[src/rtl/fsm_fed_fifo.sv]
// Self-filling buffer: a synchronous FIFO fed by a producer FSM that writes an
// incrementing sequence up to a high-water mark and resumes at a low-water mark.

module fifo #(
  parameter int DATA_WIDTH = 8,
  parameter int DEPTH      = 8
) (
  input  logic                  clk,
  input  logic                  rst_n,
  input  logic                  i_wr_en,
  input  logic [DATA_WIDTH-1:0] i_data,
  input  logic                  i_rd_en,
  output logic [DATA_WIDTH-1:0] o_data,
  output logic                  o_full,
  output logic                  o_empty,
  output logic [3:0]            o_count
);

  localparam int          AW       = (DEPTH > 1) ? $clog2(DEPTH) : 1;
  localparam logic [3:0]  FULL_CNT = 4'(DEPTH);
  localparam logic [AW-1:0] PTR_ONE = AW'(1);

  logic [DATA_WIDTH-1:0] r_mem [DEPTH];
  logic [AW-1:0]         r_wr_ptr;
  logic [AW-1:0]         r_rd_ptr;
  logic [3:0]            r_count;
  logic [DATA_WIDTH-1:0] r_data;
  logic                  w_wr_acc;
  logic                  w_rd_acc;

  // Full blocks writes and empty blocks reads, which also resolves the
  // simultaneous read+write corner cases at the boundaries.
  assign w_wr_acc = i_wr_en && !o_full;
  assign w_rd_acc = i_rd_en && !o_empty;

  // NOTE: sequential state uses non-blocking assignments so every register
  // samples pre-edge values regardless of statement order.
  always_ff @(posedge clk) begin
    if (!rst_n) begin
      r_wr_ptr <= '0;
      r_rd_ptr <= '0;
      r_count  <= '0;
      r_data   <= '0;
    end else begin
      if (w_wr_acc) r_wr_ptr <= r_wr_ptr + PTR_ONE;
      if (w_rd_acc) begin
        r_rd_ptr <= r_rd_ptr + PTR_ONE;
        r_data   <= r_mem[r_rd_ptr];
      end
      unique case ({w_wr_acc, w_rd_acc})
        2'b10:   r_count <= r_count + 4'd1;
        2'b01:   r_count <= r_count - 4'd1;
        default: r_count <= r_count;
      endcase
    end
  end

  // NOTE: the storage array has no reset; stale entries are never visible
  // because the count gates reads, and an unreset array maps onto RAM.
  always_ff @(posedge clk) begin
    if (w_wr_acc) r_mem[r_wr_ptr] <= i_data;
  end

  assign o_data  = r_data;
  assign o_count = r_count;
  assign o_full  = (r_count == FULL_CNT);
  assign o_empty = (r_count == 4'd0);

endmodule

module fsm #(
  parameter int DATA_WIDTH = 8,
  parameter int HIGH_MARK  = 6,
  parameter int LOW_MARK   = 2
) (
  input  logic                  clk,
  input  logic                  rst_n,
  input  logic [3:0]            i_words,
  input  logic                  i_full,
  output logic                  o_wr_en,
  output logic [DATA_WIDTH-1:0] o_data
);

  typedef enum logic {
    S_FILL = 1'b0,
    S_HOLD = 1'b1
  } state_t;

  localparam logic [3:0]            HI_CNT = 4'(HIGH_MARK);
  localparam logic [3:0]            LO_CNT = 4'(LOW_MARK);
  localparam logic [DATA_WIDTH-1:0] ONE    = DATA_WIDTH'(1);

  state_t                r_state;
  state_t                w_next;
  logic                  w_wr_en;
  logic [DATA_WIDTH-1:0] r_data;

  always_ff @(posedge clk) begin
    if (!rst_n) r_state <= S_FILL;
    else        r_state <= w_next;
  end

  // NOTE: defaults assigned before the case so no path leaves a signal
  // unassigned, which would otherwise infer a latch.
  always_comb begin
    w_next  = r_state;
    w_wr_en = 1'b0;
    case (r_state)
      S_FILL: begin
        w_wr_en = (i_words < HI_CNT);
        if (i_words >= HI_CNT) w_next = S_HOLD;
      end
      S_HOLD: begin
        if (i_words <= LO_CNT) w_next = S_FILL;
      end
      default: w_next = S_FILL;
    endcase
  end

  // Advances only on accepted writes so the stored stream has no gaps.
  always_ff @(posedge clk) begin
    if (!rst_n)                 r_data <= '0;
    else if (w_wr_en && !i_full) r_data <= r_data + ONE;
  end

  assign o_wr_en = w_wr_en;
  assign o_data  = r_data;

endmodule

module fsm_fed_fifo #(
  parameter int DATA_WIDTH = 8,
  parameter int DEPTH      = 8,
  parameter int HIGH_MARK  = 6,
  parameter int LOW_MARK   = 2
) (
  input  logic                  clk,
  input  logic                  rst_n,
  input  logic                  rd_en,
  output logic [DATA_WIDTH-1:0] data_out,
  output logic                  full,
  output logic                  empty,
  output logic [3:0]            fifo_words,
  output logic                  wr_en,
  output logic [DATA_WIDTH-1:0] fifo_data
);

  logic                  w_wr_en;
  logic [DATA_WIDTH-1:0] w_fifo_data;
  logic [DATA_WIDTH-1:0] w_data_out;
  logic                  w_full;
  logic                  w_empty;
  logic [3:0]            w_words;

  fsm #(
    .DATA_WIDTH (DATA_WIDTH),
    .HIGH_MARK  (HIGH_MARK),
    .LOW_MARK   (LOW_MARK)
  ) u_fsm (
    .clk     (clk),
    .rst_n   (rst_n),
    .i_words (w_words),
    .i_full  (w_full),
    .o_wr_en (w_wr_en),
    .o_data  (w_fifo_data)
  );

  fifo #(
    .DATA_WIDTH (DATA_WIDTH),
    .DEPTH      (DEPTH)
  ) u_fifo (
    .clk     (clk),
    .rst_n   (rst_n),
    .i_wr_en (w_wr_en),
    .i_data  (w_fifo_data),
    .i_rd_en (rd_en),
    .o_data  (w_data_out),
    .o_full  (w_full),
    .o_empty (w_empty),
    .o_count (w_words)
  );

  assign data_out   = w_data_out;
  assign full       = w_full;
  assign empty      = w_empty;
  assign fifo_words = w_words;
  assign wr_en      = w_wr_en;
  assign fifo_data  = w_fifo_data;

endmodule

[config.mk]
export PLATFORM = asap7
export DESIGN_NAME = fsm_fed_fifo
export DESIGN_NICKNAME = d
export VERILOG_FILES = /design/src/rtl/fsm_fed_fifo.sv
export SDC_FILE = /design/constraint.sdc
export NUM_CORES = 1
export LEC_CHECK = 0
export BUFFER_PORTS_ARGS = -buffer_cell BUFx2_ASAP7_75t_R
export CORE_UTILIZATION = 50
export CORNER = BC
export CTS_CLUSTER_DIAMETER = 5
export DETAILED_ROUTE_END_ITERATION = 8
export PLACE_DENSITY_LB_ADDON = 0.2
export SYNTH_ARGS = -nofsm -noshare
export SYNTH_HDL_FRONTEND = slang
export SYNTH_HIERARCHICAL = 1
export SYNTH_MINIMUM_KEEP_SIZE = 0
export SYNTH_SLANG_ARGS = --single-unit
[constraint.sdc]
# times in ps, capacitances in fF
create_clock -name clk -period 390 [get_ports clk]
set_clock_uncertainty 15 [all_clocks]
set_input_delay 39 -clock clk [delete_from_list [all_inputs] [get_ports clk]]
set_output_delay 39 -clock clk [all_outputs]
set_load 10 [all_outputs]
## After elaboration in Yosys (flattened, before gate mapping)

Memory sizes are Yosys's and may differ from the RTL's. A register that Yosys moved wholly into a read port is not among the register bits.
Cells that the tools add are included.

- Flip-flop bits (word level): 19
- Bits in writable memories: 64
- Input port bits: 3
- Output and inout port bits: 23
- Word-level logic and storage cells: 32
- Memories kept: 1

- Add/subtract/negate cells: 5
- Order comparisons: 3
- Eq/ne operators: 3
- Multiplexer cells: 7
- Bitwise operators: 1
- Reduce and logical (&&, ||, !) cells: 7

Memory list:

| memory | words | width | read ports | clocked after Yosys merged registers in | write ports | RTL line | text |
|---|---|---|---|---|---|---|---|
| u_fifo.r_mem | 8 | 8 | 1 | 1 | 1 | 23 | `logic [DATA_WIDTH-1:0] r_mem [DEPTH];` |

Operators with widths:

| operator | number |
|---|---|
| adder 8 x 1 -> 8 bit, second input constant | 1 |
| one-hot mux 4 bit (2 select lines) | 1 |
| adder 3 x 1 -> 3 bit, second input constant | 2 |
| 2-to-1 mux 1 bit | 5 |
| adder 4 x 1 -> 4 bit, second input constant | 1 |
| equality test 4 bit, second input constant | 1 |
| greater-or-equal comparator 4 x 3 -> 1 bit, second input constant | 1 |
| <= comparator 4 x 2 -> 1 bit, second input constant | 1 |
| logical NOT 4 bit | 1 |
| < comparator 4 x 3 -> 1 bit, second input constant | 1 |
| subtractor 4 x 1 -> 4 bit, second input constant | 1 |
| logical NOT 1 bit | 3 |
| equality test 2 x 1 -> 1 bit, second input constant | 1 |
| equality test 2 bit, second input constant | 1 |
| logical AND 1 bit | 2 |
| one-hot mux 1 bit (2 select lines) | 1 |
| nonzero test 2 bit | 1 |
| inverter 1 bit | 1 |

## Longest topological paths before layout

Gate-level depths: netlist of the first run.

- Depth in word-level cells: 5
- Mapped depth: 11
- Depth with buffers taken out: 9

## Modules after synthesis

The synthesis of the first run kept the hierarchy.

Modules (own cells, without submodules):

| module | instances | cells each | area each (um^2) | seq. area each (um^2) |
|---|---|---|---|---|
| fifo | 1 | 477 | 58.626 | 23.911 |
| fsm | 1 | 49 | 6.196 | 2.624 |

## Worst setup path after synthesis of the first run

Ideal clock, no wire load.

- Path type: register to register
- Start: register u_fifo.r_count[1], in the netlist u_fifo/o_count[1]
- End: register u_fifo.r_count[1], in the netlist u_fifo/o_count[1]
- Setup time: 13.5 ps
- Arrival time: 317.5 ps
- Required time: 361.5 ps
- Slack: 44.0 ps
- Stages on the path, launching flop included: 10
- Buffers on the path: 1
- Clock period less this slack: 346.0 ps
- Path through: DFFHQNx1 > INVx1 > AO21x2 > NOR2x1 > BUFx2 > OA21x2 > NOR2x1 > FAx1 > OA211x2 > AOI211x1

- Cells in the longest elaborated chain, start to end: 5
- Elaborated cells between the ends (all ways): 14
- Classes of those cells: add/sub (2); order compare (1); eq/ne (3); mux (2); reduce/logical (6)

Ends and longest elaborated chain:

| item | RTL line | text |
|---|---|---|
| from (decl) | 26 | `logic [3:0] r_count;` |
| from (signal assigned) | 51 | `2'b10: r_count <= r_count + 4'd1;` |
| from (signal assigned) | 52 | `2'b01: r_count <= r_count - 4'd1;` |
| from (signal assigned) | 53 | `default: r_count <= r_count;` |
| < comparator 4 x 3 -> 1 bit * | 110 | `w_wr_en = (i_words < HI_CNT);` |
| 2-to-1 mux 1 bit * | 108 | `case (r_state)` |
| via wr_en | 144 | `output logic wr_en,` |
| logical AND 1 bit * | 33 | `assign w_wr_acc = i_wr_en && !o_full;` |
| equality test 2 x 1 -> 1 bit or equality test 2 bit (tied branches) | 50 | `unique case ({w_wr_acc, w_rd_acc})` |
| one-hot mux 4 bit (2 select lines) or nonzero test 2 bit (tied branches) | -- |  |

Mark *: on every way through the listed nets, which the timed path passes. The rest lies on a longest branch.
A chain may end at the register's enable or synchronous reset.

## Worst setup path in the final report of the first run

- Start: register u_fifo.r_count[1], in the netlist u_fifo/o_count[1]
- End: memory u_fifo.r_mem[1][6]

- Cells in the longest elaborated chain, start to end: 5
- Elaborated cells between the ends (all ways): 7
- Classes of those cells: order compare (1); eq/ne (1); mux (3); reduce/logical (2)

Ends and longest elaborated chain:

| item | RTL line | text |
|---|---|---|
| < comparator 4 x 3 -> 1 bit or equality test 4 bit (tied branches) | 110, 66 |  |
| 2-to-1 mux 1 bit or logical NOT 1 bit (tied branches) | 108, 33 |  |
| logical AND 1 bit * | 33 |  |
| 2-to-1 mux 1 bit * | 61 | `if (w_wr_acc) r_mem[r_wr_ptr] <= i_data;` |
| 2-to-1 mux 1 bit (implied by the code) * | 61 |  |
| to (decl) | 23 |  |

Every way passes the cells marked *; elsewhere a longest branch is shown, timed or not.

==> results summary, run 1 <==
The flow ran to the end, and the final reports show no timing, DRC or antenna violations. The number of levels in the clock H-tree is 3. The ratio of cells with drive above 1 in the final layout is 0.2839. The detailed router finished its first iteration with 91 violations.

The share of synthesized area in the top cell type comes to 0.4094. The post-synth net total came out at 530. The minimum setup slack after placement came out at 80.85 ps.

Tracing the worst setup path back leads to its startpoint at u_fifo/o_count[1]. The netlist area before placement is 64.82 µm². The post-route non-filler standard cell count came out at 621. The overall routing resource usage came out at 0.08540. The clock sink count came out at 91. The final RePlAce weighted congestion is 0.5777.

The kind of end point of the critical path is a flip-flop. The signed area change from the synthesized netlist to the final layout is 5.443%. The floorplan step defined a core boundary enclosing 125.5 µm². The final period demand of the worst path is roughly 310 ps.

The number of instances resized during post-cts repair is 0. In this run the critical register-to-register path is captured at u_fifo/r_mem[1][6]. The largest total area in the synthesized netlist belongs to DFFHQNx1.

The fraction of registers with async set/reset is 0. In this run the critical register-to-register path is launched from u_fifo/o_count[1]. The count of TritonRoute iterations in the first routing pass came out at 4. The antenna diode count is 0. Dividing the detail-routed wire length by the instance count gives just under 2 µm. In this run the worst setup path terminates at u_fifo/r_mem[1][6].

The post-synthesis instance total is 526. The area of all placed cells without fillers is between 60 and 70 µm². The number of distinct library cells after synthesis is 37. In the global route stage, M4 resource usage came out at 0.02095. For this run, global-route usage on M3 was measured as 0.1747. The worst endpoint required time is 415 ps. The register bit total from synthesis is 91.

The area occupied by multi-input gates came out at 31.11 µm². The DRC violations left came out at 0. Broken down by cell family, the worst path's largest delay share belongs to compound AO/OA/AOI/OAI gates. Dividing total power by cell area gives a power density of about 17000 nW/µm². The launching element type of the critical path is a flip-flop. The critical path's largest stage delay is 58 ps.

The area occupied by registers came out at 26.55 µm². The number of gates on the worst path with buffers counted came out at 7. The commonest cells after synthesis are INVx1 (93), DFFHQNx1 (91), AND3x1 (62). Setup repair after global routing left no endpoint under its margin.

TritonCTS built the clock tree. The slowest stage of the critical path is the DFFHQNx1 cell. The highest-utilization routing layer at the global route stage is M2. The number of fill cells in the layout came out at 691. The number of buffer and inverter stages on the critical path is 2. The starting utilization of the core area came out at 0.5164.

In the finished design, the share of the clock period the worst path needs comes to 0.8076. The part of the Yosys area used for sequential elements came out at 0.4094. In this run the tightest slew margin relative to its limit is 0.6415.

In this run the post-CTS setup repair buffer count came out at 0. The longest clock path from root to sink contains 2 buffers. The synthesized area per cell came out at around 0.12 µm². The setup slack of the most critical reg-to-reg path came out at 75 ps.

The final net count came out at 538. The die is 13.39 µm tall. The cell area after placement is 66.24 µm². The actual transition at the worst max-transition pin came out at 114.7 ps. After synthesis, the cell types taking the most area are DFFHQNx1 (41%), AND3x1 (8.4%), OA211x2 (7.0%), INVx1 (6.3%), NAND2x1 (5.4%).

Traced cell by cell, the critical path runs through INVx1 > AO21x2 > NOR2x1 > OA211x2 > BUFx3 > AND2x2 > AO21x1. The count of port buffers added during placement is 25. The placed wire-length estimate after detailed placement is 850.3 µm. The final number of hold-violating endpoints came to 0.

Once detail routing completed, the nets flagged for antenna violations numbered 0. The M2 routing resource usage after global routing came out at 0.1915. In this run the worst path has a maximum fanout of 27.

The number of global-route vias before repair came out at 3912. The width of the chip came out at 13.39 µm. The arrival time of data at the critical path endpoint came out at 340 ps. The post-placement cell count is 605. The clock-pin slew on the worst setup and hold paths is 20 ps. The area of the die is 179.2 µm².

The total congestion overflow came out at 0. The worst setup path is of the flip-flop to flip-flop kind. The leakage component of the power came out at 45.45 nW. The sum of routed wire length over all layers came out at 1.233 mm. The later pin in the worst-skew pair is clocked with a latency of 49 ps. The maximum number of pins on one net before global-route repair came out at 38.

CTS placed an instance of BUFx4 at the clock tree root. Yosys printed 34 warnings. Setup violations remaining at the end of the flow were counted as 0.

The maximum frequency from static timing analysis came out at 3175 MHz. In this run the count of I/O pins placed on the die edge is 26. The row count came out at a little over 40. Hold repair after CTS inserted 0 buffers. The path depth of the worst reg2reg path is 7. The count of final max-slew check failures came out at 0. Among all flip-flop cells after synthesis, the most frequent one is DFFHQNx1. IR analysis of the VDD net gives a maximum drop of 0.004091 V. The first global-routing pass estimated around 1.9 mm of wire. Detailed routing inserted a total of 4352 vias. The mean number of vias per cell came out at 7.008. The number of CTS-inserted buffers came out at 9. The worst hold path belongs to the class input pin to flip-flop.

The total negative slack for setup checks is 0 ps. Max-cap violations in this run came to 0. The cell with the most instances after synthesis is INVx1. In the post-route analysis, the smallest setup slack over all paths is 75.02 ps.
## where the power goes
group	switching, mW	internal, mW
registers	0.0574	0.442
logic	0.250	0.179
clock network	0.122	0.130
total	0.430	0.752
## metrics by stage
stage | total power, mW | utilization | hold slack (ps)
final | 1.182 | 0.5445 | 4.912
after CTS | 1.182 | 0.5445 | 3.259
after global placement | 0.9392 | 0.5276 | 29.31
after global routing | 1.214 | 0.5445 | 2.915
after detailed placement | 0.9421 | 0.5276 | 29.31
after floorplan | 0.9203 | - | 23.46
## cell usage in the layout, fill, tap and decap left out, drive strengths merged, types with 3 or more instances in the layout
master,n
OR3,19
INV,95
AO21,72
NOR2,7
DFFHQN,91
AO32,9
XNOR2,3
OA211,39
BUF,42
AND3,63
AND2,22
OAI21,8
AOI21,8
OR4,3
OA21,3
NAND2,41
## worst min path at each step
stage	start	slack (ps)	cells after the start	endpoint
after detailed placement	u_fifo/r_mem[5][2]	29	2	u_fifo/r_mem[5][2]
final	rd_en	5	3	u_fifo/o_count[0]
after global placement	u_fifo/r_mem[5][0]	29	2	u_fifo/r_mem[5][0]
after global routing	rd_en	3	3	u_fifo/o_count[0]
after floorplan	rst_n	23	1	u_fsm/o_data[0]
after CTS	rd_en	3	3	u_fifo/o_count[0]
## kinds of logic after synthesis
kind of cell | after synthesis | synth area share
AO/OA/AOI/OAI | 144 | 0.2393
XOR/XNOR | 4 | 0.01012
AND/OR/NAND/NOR | 162 | 0.2274
buffers and inverters | 124 | 0.1107
flip-flops | 91 | 0.4094
adder cells (fa/ha/maj) | 1 | 0.003149
## layer usage
layer	wire [µm]	share of wire	vias up
M7	0	0	-
M6	0	0	0
M5	31	0.025	0
M4	100	0.081	27
M3	606	0.49	206
M2	495	0.40	2344
M1	-	-	1775
## state kept, by name, summed over array words and instances, names as in the netlist
| name | cells |
|---|---|
| u_fifo/r_rd_ptr | 3 |
| u_fifo/o_count | 4 |
| u_fsm/o_data | 8 |
| u_fifo/r_mem | 64 |
| u_fifo/r_wr_ptr | 3 |
| u_fsm/r_state | 1 |
| u_fifo/o_data | 8 |
## tightest hold or removal path: cells and delay by family
kind	cells	cell delay, ps
AO/OA/AOI/OAI	2	25
buffers and inverters	1	17
## area by class of cell
cell class,count,area share
clock buffer,15,0.02944
clock inverter,1,0.001493
inverter,94,0.06037
multi-input combinational,311,0.4552
sequential,91,0.3884
tap,82,0.03498
timing repair buffer,27,0.03008
No activity file was read; power rests on OpenSTA's default activity.
==> run 2: changes to the inputs <==
--- a/config.mk
+++ b/config.mk
@@ -5,6 +5,7 @@
 export SDC_FILE = /design/constraint.sdc
 export NUM_CORES = 1
 export LEC_CHECK = 0
+export ABC_AREA = 1
 export BUFFER_PORTS_ARGS = -buffer_cell BUFx2_ASAP7_75t_R
 export CORE_UTILIZATION = 50
 export CORNER = BC
==> constraint.sdc (replaced) <==
# times in ps, capacitances in fF
create_clock -name clk -period 280 [get_ports clk]
set_clock_uncertainty 15 [all_clocks]
set_input_delay 28 -clock clk [delete_from_list [all_inputs] [get_ports clk]]
set_output_delay 28 -clock clk [all_outputs]
set_load 10 [all_outputs]
==> run 2 against run 1 <==
Sequential share of layout area shrank 2.3 points. Worst hold slack got worse by 1.7 ps. First-iteration DRC count is 47% lower. Synthesized cell count fell by 0.19%. Largest cell class unchanged.
==> results summary, run 2 <==
Top library cells by usage in the layout, fill and taps aside: DFFHQNx1 (89), NAND2x1 (80), NOR2x1 (75), OA21x2 (59), OAI21x1 (48) (was INVx1 (93), DFFHQNx1 (90), AND3x1 (62), NAND2x1 (40)). The count of max-cap constraint violations is 0 (unchanged). The type of the worst min-delay path is input pin to flip-flop (unchanged). The share of the synthesized netlist area taken by xor and xnor gates came to 0.007054 (was 0.01012). The master cell of the clock root buffer is BUFx4 (unchanged). The count of TritonRoute iterations in the first routing pass is 3 (was 4). The number of fill cells in the layout is 699 (was 691).

The register bit total from synthesis came out at 91 (unchanged). The critical path's slowest cell is DFFHQNx2 (was DFFHQNx1). The placed wire-length estimate after detailed placement is 814.4 µm (was 850.3 µm).

The arrival time of data at the critical path endpoint is 284 ps (was 340 ps). The cell with the most instances after synthesis is DFFHQNx1 (was INVx1). The row count came to 42 (was 41).

The number of global-route vias before repair came to 4004 (was 3912). The routed wire length on M3 is 587 µm (was 606 µm). The count of final max-slew check failures came out at 0 (unchanged). The simple-gate share of the synthesized area came out at 0.2685 (was 0.2274). The area share of the largest cell type after synthesis came out at 0.3891 (was 0.4094). The area of all placed cells without fillers is 72.67 µm² (was 68.35 µm²). The number of warnings issued by yosys is 34 (unchanged). The cell area after placement is 71.08 µm² (was 66.24 µm²).

The number of setup violations in the final report is 0 (unchanged). The signed area change from the synthesized netlist to the final layout came out at 6.542% (was 5.443%). The actual transition at the worst max-transition pin came out at 108.7 ps (was 114.7 ps). The worst slew slack as a fraction of its limit came out at 0.6604 (was 0.6415). Cell breakdown of the critical path: INVx5 > NAND2x2 > INVx2 > NOR2x2 > OAI21x1 > NAND2x1 > INVx1 > FAx1 > XOR2x2 > AND3x1 > NOR2x1 > AOI21x1 (was INVx1 > AO21x2 > NOR2x1 > OA211x2 > BUFx3 > AND2x2 > AO21x1). The antenna diode count came out at 0 (unchanged). The starting utilization of the core area is 0.5181 (was 0.5164). The ratio of cells with drive above 1 in the final layout is 0.2646 (was 0.2839).

The DRC violations left is 0 (unchanged). The number of distinct library cells after synthesis came to 26 (was 37). The register ranked first by flip-flop count is u_fifo/r_mem (unchanged).

The final cycle utilization of the critical path came out at 0.9269 (was 0.8076). The launching point of the worst reg2reg path was u_fifo/o_count[2] (was u_fifo/o_count[1]). The number of CTS-inserted buffers came out at 9 (unchanged).

The core occupancy in the finished layout is 0.5519 (was 0.5445). The kind of end point of the critical path was a flip-flop (unchanged). The adder-cell area share of the yosys netlist is 0.002993 (was 0.003149).

The complex-gate fraction of the synthesized area came out at 0.2666 (was 0.2393). The final number of hold-violating endpoints was 0 (unchanged). The worst vdd rail ir drop is 0.009085 V (was 0.004091 V).

The worst setup path category is flip-flop to flip-flop (unchanged). The width of the chip was 13.68 µm (was 13.39 µm). The top-level I/O count is 26 (unchanged). The clock-pin slew on the worst setup and hold paths is 19 ps (was 20 ps). The mean number of vias per cell came out at 6.709 (was 7.008).

The worst endpoint required time is 305 ps (was 415 ps). The clock sink count is 91 (unchanged). The predominant post-synthesis flop cell is DFFHQNx1 (unchanged). The power density of the placed cells is 38670 nW/µm² (was 17290 nW/µm²). The library cell with the largest summed area after synthesis is DFFHQNx1 (unchanged). The fraction of registers with async set/reset came out at 0 (unchanged). The count of nets left with antenna violations after detail routing is 0 (unchanged). The startpoint of the most critical setup path is u_fifo/o_count[2] (was u_fifo/o_count[1]). The post-synthesis instance total came out at 525 (was 526). The final period demand of the worst path came out at 259.5 ps (was 315.0 ps). The sum of routed wire segments on M2 came out at 530 µm (was 495 µm). The netlist area before placement is 68.21 µm² (was 64.82 µm²).

The critical path's largest stage delay came out at 58 ps (about the same). The launching element type of the critical path is a flip-flop (unchanged). The largest family of logic cells by synthesized area is simple AND/OR/NAND/NOR gates (was compound AO/OA/AOI/OAI gates). The family of cells with the greatest summed delay on the critical path was simple AND/OR/NAND/NOR gates (was compound AO/OA/AOI/OAI gates). The worst hold-check slack is 3.165 ps (was 4.912 ps). The synthesized area per cell was 0.1299 µm² (was 0.1232 µm²). The total congestion overflow is 0 (unchanged).

The number of instances resized during post-cts repair came out at 0 (unchanged). The minimum setup slack in the final design is 20.46 ps (was 75.02 ps). The maximum number of pins on one net before global-route repair is 45 (was 38).

The average routed wire per standard cell is 1.916 µm (was 1.986 µm). The maximum frequency from static timing analysis is 3853 MHz (was 3175 MHz). The number of vias after detailed routing came out at 4240 (was 4352).

The count of port buffers added during placement is 25 (unchanged). The insertion delay of the later-clocked pin in the worst-skew pair came out at 48 ps (was 49 ps). The number of design-rule violations left by the first detailed-router iteration was 48 (was 91). The area occupied by registers came out at 26.56 µm² (was 26.55 µm²). Setup repair after global routing missed its margin: false (unchanged).

The TritonCTS clock tree is built (unchanged). The sum of routed wire length over all layers came out at 1.211 mm (was 1.233 mm). Outcome: finished clean (unchanged).

The critical hold path startpoint is rd_en (unchanged). The clock tree buffer depth came out at 2 (unchanged). The most common library cell in the layout ignoring fill and taps is DFFHQNx1 (was INVx1). The number of levels in the clock H-tree is 3 (unchanged). The minimum setup slack after placement is 24.17 ps (was 80.85 ps).

The area of the core was 131.7 µm² (was 125.5 µm²). The overall routing resource usage came out at 0.08714 (was 0.08540). The post-synth net total is 529 (was 530). The final RePlAce weighted congestion is 0.5701 (was 0.5777). The number of buffer and inverter stages on the critical path was 3 (was 2). The vertical die dimension came out at 13.68 µm (was 13.39 µm). The leakage component of the power came to 43.44 nW (was 45.45 nW). The area occupied by multi-input gates is 37.24 µm² (was 31.11 µm²). The final net count came to 549 (was 538). Top post-synthesis cells by count: DFFHQNx1 (91), NAND2x1 (81), NOR2x1 (75) (was INVx1 (93), DFFHQNx1 (91), AND3x1 (62)). The total length of routed M4 wires is 64 µm (was 100 µm). The area of the die is 187.1 µm² (was 179.2 µm²). Ranking of synthesized cells by area: DFFHQNx1 (39%), NAND2x1 (10%), NOR2x1 (9.6%), OA21x2 (8.8%), OAI21x1 (8.2%) (was DFFHQNx1 (41%), AND3x1 (8.4%), OA211x2 (7.0%), INVx1 (6.3%), NAND2x1 (5.4%)). The wire length of the first global-routing pass is 2.008 mm (was 1.893 mm). The part of the Yosys area used for sequential elements came out at 0.3891 (was 0.4094). The flip-flop count of the largest register after layout is 64 (unchanged). The critical-path maximum fanout is 6 (was 27).
==> run 2: changes by cell type after synthesis, sizes merged, moves of 3 or more <==
cell and delta:
NOR2 +74, AO21 -60, AND3 -56, OA21 +56
NAND2 +51, INV -48, OAI21 +40, OA211 -39
AOI21 +36, OR3 -19, AND2 -15, AO32 -9
BUF -5, NOR3 +3
==> run 2: path summary, 6_finish.rpt <==
path,to,slack [ps],cells past startpoint
max,u_fifo/o_count[2],20,12
min,u_fifo/o_count[3],3,5
max reg2reg,u_fifo/o_count[2],20,12
min reg2reg,u_fifo/r_mem[1][4],30,2
==> run 2: layout make-up <==
type	count	area share
Clock inverter	1	0.001404
Multi-Input combinational cell	363	0.5124
Tap cell	84	0.03371
Clock buffer	13	0.01946
Sequential cell	91	0.3656
Inverter	46	0.03090
Timing Repair Buffer	34	0.03652
==> run 2: per-stage QoR <==
step | std cells | setup TNS (ps) | total power [mW]
6_report | 632 | 0 | 2.810
3_3_place_gp | 617 | 0 | 2.535
2_1_floorplan | 525 | -15.01 | 2.412
4_1_cts | 632 | 0 | 2.821
5_1_grt | 632 | 0 | 2.910
3_5_place_dp | 617 | 0 | 2.547
==> run 2: report_power, final <==
group          total (mW)  internal (mW)  switching, mW
Combinational        1.47          0.599          0.871
Clock               0.282          0.122          0.161
Sequential           1.06          0.876          0.181
==> run 2: metal layers <==
metal	GRT usage	share of wire
M2	0.2124	0.44
M3	0.1693	0.48
M4	0.01654	0.053
M5	0.02729	0.024
M6	0	0
M7	0	0
==> run 2: repair_timing <==
| action | CTS | global route |
|---|---|---|
| hold buffers | 1 | 0 |
| setup buffers | 0 | 0 |
| endpoints found under the hold margin | 11 | 0 |
==> run 2: logic make-up (layout without fill, tap and decap cells) <==
| family | Yosys count | after routing |
|---|---|---|
| XOR/XNOR | 3 | 3 |
| adder cells (fa/ha/maj) | 1 | 1 |
| AND/OR/NAND/NOR | 194 | 194 |
| flip-flops | 91 | 91 |
| AO/OA/AOI/OAI | 165 | 165 |
| buffers and inverters | 71 | 94 |
==> run 2: worst min-delay path: stages <==
cell and delay (ps):
BUFx2 13, OA21x2 14, AOI21x1 7, OAI21x1 8, NOR2x1 7
==> run 3: changes to the inputs <==
--- a/config.mk
+++ b/config.mk
@@ -14,6 +14,4 @@
 export PLACE_DENSITY_LB_ADDON = 0.2
 export SYNTH_ARGS = -nofsm -noshare
 export SYNTH_HDL_FRONTEND = slang
-export SYNTH_HIERARCHICAL = 1
-export SYNTH_MINIMUM_KEEP_SIZE = 0
 export SYNTH_SLANG_ARGS = --single-unit
==> run 3 against run 2 <==
Global-route usage decreased by 0.80 points. Critical endpoint is now wr_en. Clock power increased by 36%. First-iteration DRC count increased by 100%. Via count decreased by 9.3%. Area after synthesis decreased by 6.9%. Final cell count decreased by 7.8%.
==> results summary, run 3 <==
Among the stages of the critical path, the cell type that occurs most often is NOR2x2. The last element of the critical path is wr_en (was u_fifo/o_count[2]). The post-synth net total came to 481 (was 529).

The row count came out at 41 (was 42). The critical path's largest stage delay is 61 ps (was 58 ps). The clock sink count came out at 91 (unchanged). The number of global-route vias before repair was 3681 (was 4004). Setup repair after global routing missed its margin: false (unchanged).

The most common library cell in the layout ignoring fill and taps is NOR2x1 (was DFFHQNx1). The wire length of the first global-routing pass was 1.790 mm (was 2.008 mm). The total congestion overflow was 0 (unchanged). The post-route non-filler standard cell count is 583 (was 632). The kind of end point of the critical path is an output pin (was flip-flop). The overall power came to 1.992 mW (was 2.810 mW). The critical-path maximum fanout is 11 (was 6).

The arrival time of data at the critical path endpoint is 192 ps (was 284 ps). Cell breakdown of the critical path: NOR2x2 > NOR2x2 > BUFx3 > BUFx2 (was INVx5 > NAND2x2 > INVx2 > NOR2x2 > OAI21x1 > NAND2x1 > INVx1 > FAx1 > XOR2x2 > AND3x1 > NOR2x1 > AOI21x1). The leakage component of the power came out at 40.40 nW (was 43.44 nW). The number of instances resized during post-cts repair came out at 0 (unchanged). The starting utilization of the core area is 0.5107 (was 0.5181). Top post-synthesis cells by count: NOR2x1 (108), DFFHQNx1 (91), AO21x1 (84) (was DFFHQNx1 (91), NAND2x1 (81), NOR2x1 (75)). The vertical die dimension is 13.27 µm (was 13.68 µm). The average routed wire per standard cell is 1.861 µm (was 1.916 µm). The family of cells with the greatest summed delay on the critical path is flip-flops (was simple AND/OR/NAND/NOR gates). The library cell with the largest summed area after synthesis is DFFHQNx1 (unchanged). The number of vias after detailed routing came to 3847 (was 4240). The routed wire length on M3 is 516 µm (was 587 µm).

The type of the worst min-delay path was input pin to flip-flop (unchanged). The DRC violations left is 0 (unchanged). The fraction of registers with async set/reset came out at 0 (unchanged). The number of warnings issued by yosys is 1 (was 34).

The number of design-rule violations left by the first detailed-router iteration came out at 98 (was 48). The flip-flop count of the largest register after layout is 64 (unchanged). The clock-pin slew on the worst setup and hold paths is 20 ps (was 19 ps).

The final RePlAce weighted congestion came out at 0.5228 (was 0.5701). The total negative slack for setup checks came out at 0 ps (unchanged). The area of the core was 124.3 µm² (was 131.7 µm²). The final net count is 501 (was 549).

The critical path's slowest cell was DFFHQNx1 (was DFFHQNx2). The area share of the largest cell type after synthesis came out at 0.4179 (was 0.3891). The top-level I/O count came out at 26 (unchanged). The worst slew slack as a fraction of its limit is 0.5391 (was 0.6604). The final cycle utilization of the critical path is 0.8380 (was 0.9269). The predominant post-synthesis flop cell is DFFHQNx1 (unchanged). The maximum frequency from static timing analysis is 4262 MHz (was 3853 MHz).

The maximum number of pins on one net before global-route repair is 36 (was 45). The synthesized area per cell came to 0.1331 µm² (was 0.1299 µm²). The signed area change from the synthesized netlist to the final layout was 5.901% (was 6.542%). The width of the chip is 13.27 µm (was 13.68 µm).

The insertion delay of the later-clocked pin in the worst-skew pair is 48 ps (about the same). The worst endpoint required time is 237 ps (was 305 ps). The total length of routed M4 wires came out at 65 µm (was 64 µm). The number of distinct library cells after synthesis is 28 (was 26). The number of buffer and inverter stages on the critical path is 2 (was 3). The TritonCTS clock tree was built (unchanged). Outcome: finished clean (unchanged). The placed wire-length estimate after detailed placement is 703.6 µm (was 814.4 µm). The master cell of the clock root buffer is BUFx4 (unchanged).

The startpoint of the most critical setup path was u_fifo.o_count[2] (was u_fifo/o_count[2]). The number of levels in the clock H-tree is 3 (unchanged). The sum of routed wire segments on M2 came out at 481 µm (was 530 µm).

The count of TritonRoute iterations in the first routing pass is 3 (unchanged). The launching element type of the critical path is a flip-flop (unchanged). The sum of routed wire length over all layers was 1.085 mm (was 1.211 mm). The register ranked first by flip-flop count is u_fifo.r_mem (was u_fifo/r_mem).

The actual transition at the worst max-transition pin came to 147.5 ps (was 108.7 ps). The clock tree buffer depth was 2 (unchanged). The count of final max-slew check failures came to 0 (unchanged). The part of the Yosys area used for sequential elements is 0.4179 (was 0.3891). The minimum setup slack in the final design is 45.35 ps (was 20.46 ps). The netlist area before placement is 63.50 µm² (was 68.21 µm²).

The power density of the placed cells came out at 29630 nW/µm² (was 38670 nW/µm²). The count of nets left with antenna violations after detail routing was 0 (unchanged). The final number of hold-violating endpoints was 0 (unchanged). The final period demand of the worst path is 234.6 ps (was 259.5 ps). The mean number of vias per cell is 6.599 (was 6.709). The worst vdd rail ir drop came out at 0.01409 V (was 0.009085 V). The post-placement cell count came out at 566 (was 617). The area of the die came out at 176.1 µm² (was 187.1 µm²). The setup slack of the most critical reg-to-reg path is 47 ps (was 20 ps). The count of port buffers added during placement came out at 25 (unchanged). The overall routing resource usage is 0.07918 (was 0.08714). The number of setup violations in the final report is 0 (unchanged). The worst setup path category is flip-flop to output pin (was flip-flop to flip-flop).

Top library cells by usage in the layout, fill and taps aside: NOR2x1 (108), DFFHQNx1 (91), AO21x1 (84), INVx1 (28), AOI21x1 (28) (was DFFHQNx1 (89), NAND2x1 (80), NOR2x1 (75), OA21x2 (59), OAI21x1 (48)). The cell with the most instances after synthesis is NOR2x1 (was DFFHQNx1). The count of max-cap constraint violations is 0 (unchanged). The post-synthesis instance total is 477 (was 525). The launching point of the worst reg2reg path is u_fifo.o_count[2] (was u_fifo/o_count[2]). The path depth of the worst reg2reg path came out at 11 (was 12). Ranking of synthesized cells by area: DFFHQNx1 (42%), NOR2x1 (15%), AO21x1 (12%), AOI21x1 (5.1%), OAI21x1 (3.5%) (was DFFHQNx1 (39%), NAND2x1 (10%), NOR2x1 (9.6%), OA21x2 (8.8%), OAI21x1 (8.2%)). The register bit total from synthesis came out at 91 (unchanged). The core occupancy in the finished layout is 0.5408 (was 0.5519). The minimum setup slack after placement is 42.24 ps (was 24.17 ps). The ratio of cells with drive above 1 in the final layout came out at 0.2196 (was 0.2646). The worst reg2reg path endpoint is u_fifo.o_count[2] (was u_fifo/o_count[2]). The number of CTS-inserted buffers came out at 9 (unchanged). The antenna diode count was 0 (unchanged). The number of gates on the worst path with buffers counted was 4 (was 12).
[run 3: how the worst min path moves through the flow]
stage                     from                end  cells past startpoint
2_1_floorplan            rst_n      u_fsm.r_state                      1
3_3_place_gp   u_fsm.o_data[6]    u_fsm.o_data[6]                      2
3_5_place_dp   u_fsm.o_data[6]    u_fsm.o_data[6]                      2
4_1_cts                  rst_n    u_fsm.o_data[7]                      4
5_1_grt                  rst_n  u_fifo.o_count[2]                      3
6_report                 rst_n    u_fsm.o_data[0]                      3
[run 3: through the flow]
step	area, µm²	hold WS [ps]
6_report	67.24	2.434
2_1_floorplan	63.50	25.24
4_1_cts	67.24	0.4275
5_1_grt	67.24	1.234
3_5_place_dp	64.76	28.94
3_3_place_gp	64.76	28.79
[run 3: report_power, final]
group          internal, mW  switching [mW]
sequential            0.739           0.112
clock                 0.214           0.169
combinational         0.334           0.424
total                  1.29           0.705
[run 3: area by class of cell]
type	instances	area, µm²
clock buffer	14	2.260
clock inverter	1	0.07290
fill	645	57.10
inverter	31	1.414
multi-input combinational	323	31.32
sequential	91	26.54
tap	82	2.391
timing repair buffer	41	3.251
[run 3: cells by family after synthesis]
group / after synthesis / share of synthesized area
compound gates: 167 / 0.2606
simple gates: 154 / 0.2269
flops: 91 / 0.4179
buf+inv: 63 / 0.08886
xor+xnor: 1 / 0.002526
fa+ha+maj: 1 / 0.003215
[run 3: layer usage]
layer  global-route usage  share of wire
M5                0.02284          0.019
M2                 0.1884           0.44
M4                0.02114          0.060
M3                 0.1547           0.48
M7                      0              0
M6                      0              0
[run 3: repair_timing]
item | CTS | global route
endpoints found under the hold margin | 10 | 0
hold buffers | 2 | 0
setup buffers | 0 | 0
[run 3: worst min-delay path: cells and delay by family]
kind | cells | cell delay, ps
AND/OR/NAND/NOR | 1 | 16
buffers and inverters | 2 | 32
